===== config.mk =====
export PLATFORM = asap7
export DESIGN_NAME = mem_access
export DESIGN_NICKNAME = d
export VERILOG_FILES = /design/src/rtl/corePckg.sv /design/src/rtl/mem_align.sv /design/src/rtl/mem_access.sv
export SDC_FILE = /design/constraint.sdc
export NUM_CORES = 1
export LEC_CHECK = 0
export ABC_CLOCK_PERIOD_IN_PS = 800
export BUFFER_PORTS_ARGS = -buffer_cell BUFx2_ASAP7_75t_R
export CAP_MARGIN = 20
export CORE_UTILIZATION = 40
export CORNER = WC
export DETAILED_ROUTE_END_ITERATION = 8
export PLACE_DENSITY = 0.7
export SLEW_MARGIN = 20
export SYNTH_ARGS = -nofsm -noshare
export SYNTH_HDL_FRONTEND = slang
export SYNTH_SLANG_ARGS = --single-unit

===== constraint.sdc =====
# times in ps, capacitances in fF
create_clock -name iClk -period 800 [get_ports iClk]
set_input_delay 160 -clock iClk [delete_from_list [all_inputs] [get_ports iClk]]
set_output_delay 160 -clock iClk [all_outputs]
set_load 2 [all_outputs]

===== src/rtl/corePckg.sv =====
// Shared core types: writeback/ALU result structs, memory FSM states and load/store width codes.
package corePckg;

  localparam logic [2:0] cLsB  = 3'b000;
  localparam logic [2:0] cLsH  = 3'b001;
  localparam logic [2:0] cLsW  = 3'b010;
  localparam logic [2:0] cLsBU = 3'b100;
  localparam logic [2:0] cLsHU = 3'b101;

  typedef enum logic {
    IDLE = 1'b0,
    BUSY = 1'b1
  } tMemState;

  typedef struct packed {
    logic        dv;
    logic [4:0]  addr;
    logic [31:0] data;
  } tRegOp;

  typedef struct packed {
    logic        read;
    logic        write;
    logic [2:0]  opType;
    logic [4:0]  rdAddr;
    logic [31:0] addr;
    logic [31:0] data;
  } tMemOp;

  typedef struct packed {
    tMemOp memOp;
    tRegOp regOp;
  } tAluOut;

  function automatic logic isValidOp(input logic [2:0] op);
    return (op == cLsB) || (op == cLsH) || (op == cLsW) || (op == cLsBU) || (op == cLsHU);
  endfunction

  function automatic logic isMisaligned(input logic [2:0] op, input logic [1:0] lo);
    return ((op == cLsH || op == cLsHU) && lo[0]) || ((op == cLsW) && (lo != 2'b00));
  endfunction

endpackage


===== src/rtl/mem_align.sv =====
// Combinational lane steering: store byte-enables/data replication and load extract/extend.
module mem_align
  import corePckg::*;
(
  input  logic [2:0]  i_stOp,
  input  logic [1:0]  i_stAddr,
  input  logic [31:0] i_stData,
  output logic [3:0]  o_be,
  output logic [31:0] o_wdata,
  input  logic [2:0]  i_ldOp,
  input  logic [1:0]  i_ldAddr,
  input  logic [31:0] i_rdata,
  output logic [31:0] o_ldData
);
  logic [31:0] w_shifted;

  always_comb begin
    o_be    = 4'b0000;
    o_wdata = i_stData;
    case (i_stOp)
      cLsB, cLsBU: begin
        o_be    = 4'b0001 << i_stAddr;
        o_wdata = {4{i_stData[7:0]}};
      end
      cLsH, cLsHU: begin
        o_be    = 4'b0011 << {i_stAddr[1], 1'b0};
        o_wdata = {2{i_stData[15:0]}};
      end
      cLsW:    o_be = 4'b1111;
      default: o_be = 4'b0000;
    endcase
  end

  always_comb begin
    w_shifted = i_rdata;
    o_ldData  = i_rdata;
    case (i_ldOp)
      cLsB, cLsBU: begin
        w_shifted = i_rdata >> {i_ldAddr, 3'b000};
        o_ldData  = i_ldOp[2] ? {24'd0, w_shifted[7:0]} : {{24{w_shifted[7]}}, w_shifted[7:0]};
      end
      cLsH, cLsHU: begin
        w_shifted = i_rdata >> {i_ldAddr[1], 4'b0000};
        o_ldData  = i_ldOp[2] ? {16'd0, w_shifted[15:0]} : {{16{w_shifted[15]}}, w_shifted[15:0]};
      end
      default: o_ldData = i_rdata;
    endcase
  end

endmodule


===== src/rtl/mem_access.sv =====
// Load/store unit: one bus access per memory op, upstream stalled until ack or ack timeout.
// Define MEM_MISALIGN_TRAP_EN to trap misaligned H/W accesses on oMisalign instead of issuing them.
module mem_access
  import corePckg::*;
#(
  parameter int unsigned pAckTimeout = 16
) (
  input  logic        iClk,
  input  logic        iRst,
  input  tAluOut      iAluOut,
  output logic        oStall,
  output logic        oMemReq,
  output logic        oMemWe,
  output logic [31:0] oMemAddr,
  output logic [31:0] oMemWData,
  output logic [3:0]  oMemBe,
  input  logic        iMemAck,
  input  logic [31:0] iMemRData,
  output tRegOp       oRegOp,
  output logic        oBusErr
`ifdef MEM_MISALIGN_TRAP_EN
  ,
  output logic        oMisalign
`endif
);
  tMemState    r_state, w_nextState;
  logic [31:0] r_cnt;
  logic        r_done, r_we, r_isLoad, r_busErr;
  logic [2:0]  r_opType;
  logic [1:0]  r_addrLo;
  logic [4:0]  r_rdAddr;
  logic [31:0] r_memAddr, r_memWData;
  logic [3:0]  r_memBe;
  tRegOp       r_regOp;
  tMemOp       w_memOp;
  logic        w_isMem, w_misal, w_bad, w_accept, w_drop, w_ack, w_timeout;
  logic [3:0]  w_be;
  logic [31:0] w_wdata, w_ldData;

  assign w_memOp = iAluOut.memOp;
  assign w_isMem = w_memOp.read | w_memOp.write;
`ifdef MEM_MISALIGN_TRAP_EN
  assign w_misal = isMisaligned(w_memOp.opType, w_memOp.addr[1:0]);
`else
  assign w_misal = 1'b0;
`endif
  assign w_bad   = !isValidOp(w_memOp.opType) || w_misal;

  mem_align u_align (
    .i_stOp   (w_memOp.opType),
    .i_stAddr (w_memOp.addr[1:0]),
    .i_stData (w_memOp.data),
    .o_be     (w_be),
    .o_wdata  (w_wdata),
    .i_ldOp   (r_opType),
    .i_ldAddr (r_addrLo),
    .i_rdata  (iMemRData),
    .o_ldData (w_ldData)
  );

  // r_done marks the cycle after completion: the finished op is still held upstream
  // (it was stalled on the final edge) and must not be accepted a second time.
  always_comb begin
    w_nextState = r_state;
    w_accept    = 1'b0;
    w_drop      = 1'b0;
    w_ack       = 1'b0;
    w_timeout   = 1'b0;
    oStall      = 1'b0;
    case (r_state)
      IDLE: begin
        if (w_isMem && !r_done && !iRst) begin
          oStall = 1'b1;
          if (w_bad) begin
            w_drop = 1'b1;
          end else begin
            w_accept    = 1'b1;
            w_nextState = BUSY;
          end
        end
      end
      BUSY: begin
        oStall = 1'b1;
        if (iMemAck) begin
          w_ack       = 1'b1;
          w_nextState = IDLE;
        end else if (pAckTimeout != 0 && r_cnt == pAckTimeout - 1) begin
          w_timeout   = 1'b1;
          w_nextState = IDLE;
        end
      end
      default: w_nextState = IDLE;
    endcase
  end

  always_ff @(posedge iClk) begin
    if (iRst) begin
      r_state    <= IDLE;
      r_cnt      <= 32'd0;
      r_done     <= 1'b0;
      r_we       <= 1'b0;
      r_isLoad   <= 1'b0;
      r_busErr   <= 1'b0;
      r_opType   <= 3'd0;
      r_addrLo   <= 2'd0;
      r_rdAddr   <= 5'd0;
      r_memAddr  <= 32'd0;
      r_memWData <= 32'd0;
      r_memBe    <= 4'd0;
      r_regOp    <= '0;
    end else begin
      r_state  <= w_nextState;
      r_done   <= w_ack | w_timeout | w_drop;
      r_busErr <= w_timeout;
      r_regOp  <= '0;
      if (w_accept) begin
        r_cnt      <= 32'd0;
        r_we       <= w_memOp.write;
        r_isLoad   <= !w_memOp.write;
        r_opType   <= w_memOp.opType;
        r_addrLo   <= w_memOp.addr[1:0];
        r_rdAddr   <= w_memOp.rdAddr;
        r_memAddr  <= {w_memOp.addr[31:2], 2'b00};
        r_memWData <= w_wdata;
        r_memBe    <= w_be;
      end else if (r_state == BUSY) begin
        r_cnt <= r_cnt + 32'd1;
      end
      if (w_ack && r_isLoad) begin
        r_regOp.dv   <= (r_rdAddr != 5'd0);
        r_regOp.addr <= r_rdAddr;
        r_regOp.data <= w_ldData;
      end else if (r_state == IDLE && !w_isMem) begin
        r_regOp <= iAluOut.regOp;
      end
    end
  end

  assign oMemReq   = (r_state == BUSY);
  assign oMemWe    = r_we & (r_state == BUSY);
  assign oMemAddr  = r_memAddr;
  assign oMemWData = r_memWData;
  assign oMemBe    = r_memBe;
  assign oRegOp    = r_regOp;
  assign oBusErr   = r_busErr;

`ifdef MEM_MISALIGN_TRAP_EN
  logic r_misalign;
  always_ff @(posedge iClk) begin
    if (iRst) r_misalign <= 1'b0;
    else      r_misalign <= w_drop & w_misal;
  end
  assign oMisalign = r_misalign;
`endif

endmodule


==> reports/metrics.yaml <==
worst_setup_path:
  cp-end-kind: "flop"
  crit_chain: "OR5x1 > OR5x1 > OR5x1 > OR4x1 > XOR2x2 > AND2x2"
  required_ps: 901
  criticalPathCategory: "flop to flop"
  startpoint_type: "flop"
  cp_max_fo: 12
  cp_slowest_cell: "OR5x1"
  cp.arrival_ps: 727
  cpMostUsedCell: "OR5x1"
  max_stage_delay_ps: 130
timing:
  setup-tns-final_ps: 0
  rsz0062_at_grt: "false"
  max_clock_freq_ghz: 1.60
  hold_viol: 0
  worst_pin_slew_ps: 203
  finClkSkew_ps: 8.91
  setup_viol: 0
  fin_crit_sh_pct: 78.2
  fin_crit_ps: 626
  slew_headroom_pct: 36.6
  drv_slew: 0
  timing.hold.ws_ps: 61.2
global_routing:
  track_usage_pct: 9.12
  grt_pass1_wl_microns: 3840
  grt_max_degree: 95
  grt.overflow.total: 0
  grt_pass1_vias: 7546
floorplanning:
  core_area_sq_um: 255
  io_pins: 257
  die_area_sq_um: 326
  initial_core_util_pct: 40.5
  dieHeight_microns: 18.1
  die_x_microns: 18.1
  rows: 59
detailed_routing:
  ant_nets: 0
  vias: 8300
  wl_m4_microns: 299
  routedLengthm2_microns: 965
  viasPerCell: 7.02
  highest_layer: "M5"
  dr.pass1.iters: 5
  first_iter_violations: 241
  wl_m3_microns: 1100
  drt-total-wl_microns: 2550
  avgRoutedWirePerCell_microns: 2.16
  drc_errors: 0
layout:
  multi_input_area_sq_um: 46.0
  fin_cells: 1182
  antenna_cells: 0
  drive_above_1_share_pct: 36.8
  nFillCells: 1349
  regArea_sq_um: 44.0
  synthToLayoutAreaGrowth_pct: 21.9
  finish.utilization_pct: 49.3
  fin_nets: 1200
synthesis:
  synth_area_sq_um: 103
  yosys_warnings: 1
  synth_seq_cells: 151
  synth_top_area_share_pct: 42.7
  async_flop_share_pct: 0
  avgSynthCellArea_sq_um: 0.121
  yosysSeqAreaShare_pct: 42.7
  synth_area_leader_cell: "DFFHQNx1"
  ys.flop_type: "DFFHQNx1"
  syn_inst: 854
  synthTopCellsByCount: "DFFHQNx1, INVx1, AO21x1, BUFx2, AND3x1"
  synthTopCellsByArea: "DFFHQNx1, AO21x1, AND3x1"
  synth_cell_types: 28
place:
  place_hpwl_microns: 1880
  place.gp.congestion: 0.553
  place_inst: 1150
  portBuffers: 254
power_and_ir_drop:
  leakage_nw: 1590
  vdd_drop_max_mv: 1.30
  p_per_area_mw_per_mm2: 3760
min_path:
  holdCritPathClass: "primary input to flop"
clocking:
  htreeDepth: 4
  root_buffer: "BUFx4"
  tritoncts: "built"
  clk_pin_slew_ps: 25
  clk_path_buf_depth: 2
  cts_made_buffers: 17
  clock-sinks: 151
  cts_hold_buf: 0
  cts_setup_buffers: 0
  cts_resized: 0
  insertion_delay_ps: 124
status:
  status: "finished clean"
flow_run:
  drv_cap: 0
==> placed cells by master, fill, tap and decap left out, types with 3 or more instances in the layout <==
master,n
BUFx2,262
DFFHQNx1,151
INVx1,150
AO21x1,117
AND3x1,78
AO32x1,37
NAND2x1,36
AND2x2,27
OA21x2,26
OR3x1,22
OA211x2,20
BUFx10,17
OR2x2,14
NOR2x1,11
OAI21x1,11
AOI21x1,10
AO221x1,10
AOI211x1,9
AND4x1,7
XOR2x2,7
OR4x1,6
OR5x1,5
AOI22x1,5
INVx3,4
INVx5,4
BUFx24,3
BUFx6f,3
==> power breakdown <==
group | internal, mW | switching (mW) | leakage, nW
logic | 0.0464 | 0.0472 | 1070
registers | 0.193 | 0.00477 | 400
clock network | 0.109 | 0.0704 | 117
total | 0.348 | 0.122 | 1590
==> registers in the layout (all words and copies together), names as in the netlist, 2 cells and up <==
register,flops
oMemAddr,30
oMemBe,4
oMemWData,32
oRegOp,38
r_addrLo,2
r_cnt,32
r_opType,3
r_rdAddr,5
==> area by class of cell <==
type	instances	share of cell area, %
inverter	151	5.28
multi-input combinational	464	36.6
tap	118	2.74
tie	2	0.0696
timing repair buffer	266	15.7
sequential	151	35.0
clock inverter	7	0.499
clock buffer	23	4.04
==> cell families after synthesis <==
kind of cell           after synthesis  share of synthesized area [%]
AND/OR/NAND/NOR                    208                           18.0
flip-flops                         151                           42.7
AO/OA/AOI/OAI                      249                           25.5
buffers and inverters              238                           12.6
XOR/XNOR                             7                           1.09
other                                1                         0.0424
==> path summary, 6_finish.rpt <==
kind / end / cells after the start / slack [ps] / from
setup / recovery: r_cnt[24]$_SDFFE_PP0P_ / 6 / 174 / r_cnt[0]$_SDFFE_PP0P_
hold / removal: r_isLoad$_SDFFE_PP0P_ / 2 / 61 / iAluOut[110]
setup reg to reg: r_cnt[24]$_SDFFE_PP0P_ / 6 / 174 / r_cnt[0]$_SDFFE_PP0P_
hold reg to reg: r_isLoad$_SDFFE_PP0P_ / 1 / 80 / r_isLoad$_SDFFE_PP0P_
==> worst max-delay path, delay by kind of cell, from the launching register on <==
family | cells | cell delay [ps]
and+or+nand+nor | 5 | 442
xor gates and xnor gates | 1 | 57
DFF | 1 | 103
==> stage by stage <==
| stage | area [sq um] | setup slack [ps] | power, mW |
|---|---|---|---|
| after floorplan | 103 | 206 | 0.273 |
| after global placement | 120 | 183 | 0.299 |
| after detailed placement | 120 | 178 | 0.299 |
| after CTS | 125 | 177 | 0.475 |
| after global routing | 126 | 160 | 0.485 |
| final | 126 | 174 | 0.472 |
==> per-layer routing <==
layer,GRT usage [%],up-vias
M1,-,3258
M2,21.0,4266
M3,16.5,605
M4,3.64,171
M5,3.94,0
M6,0,0
M7,0,-
No activity file was read; power rests on OpenSTA's default activity.
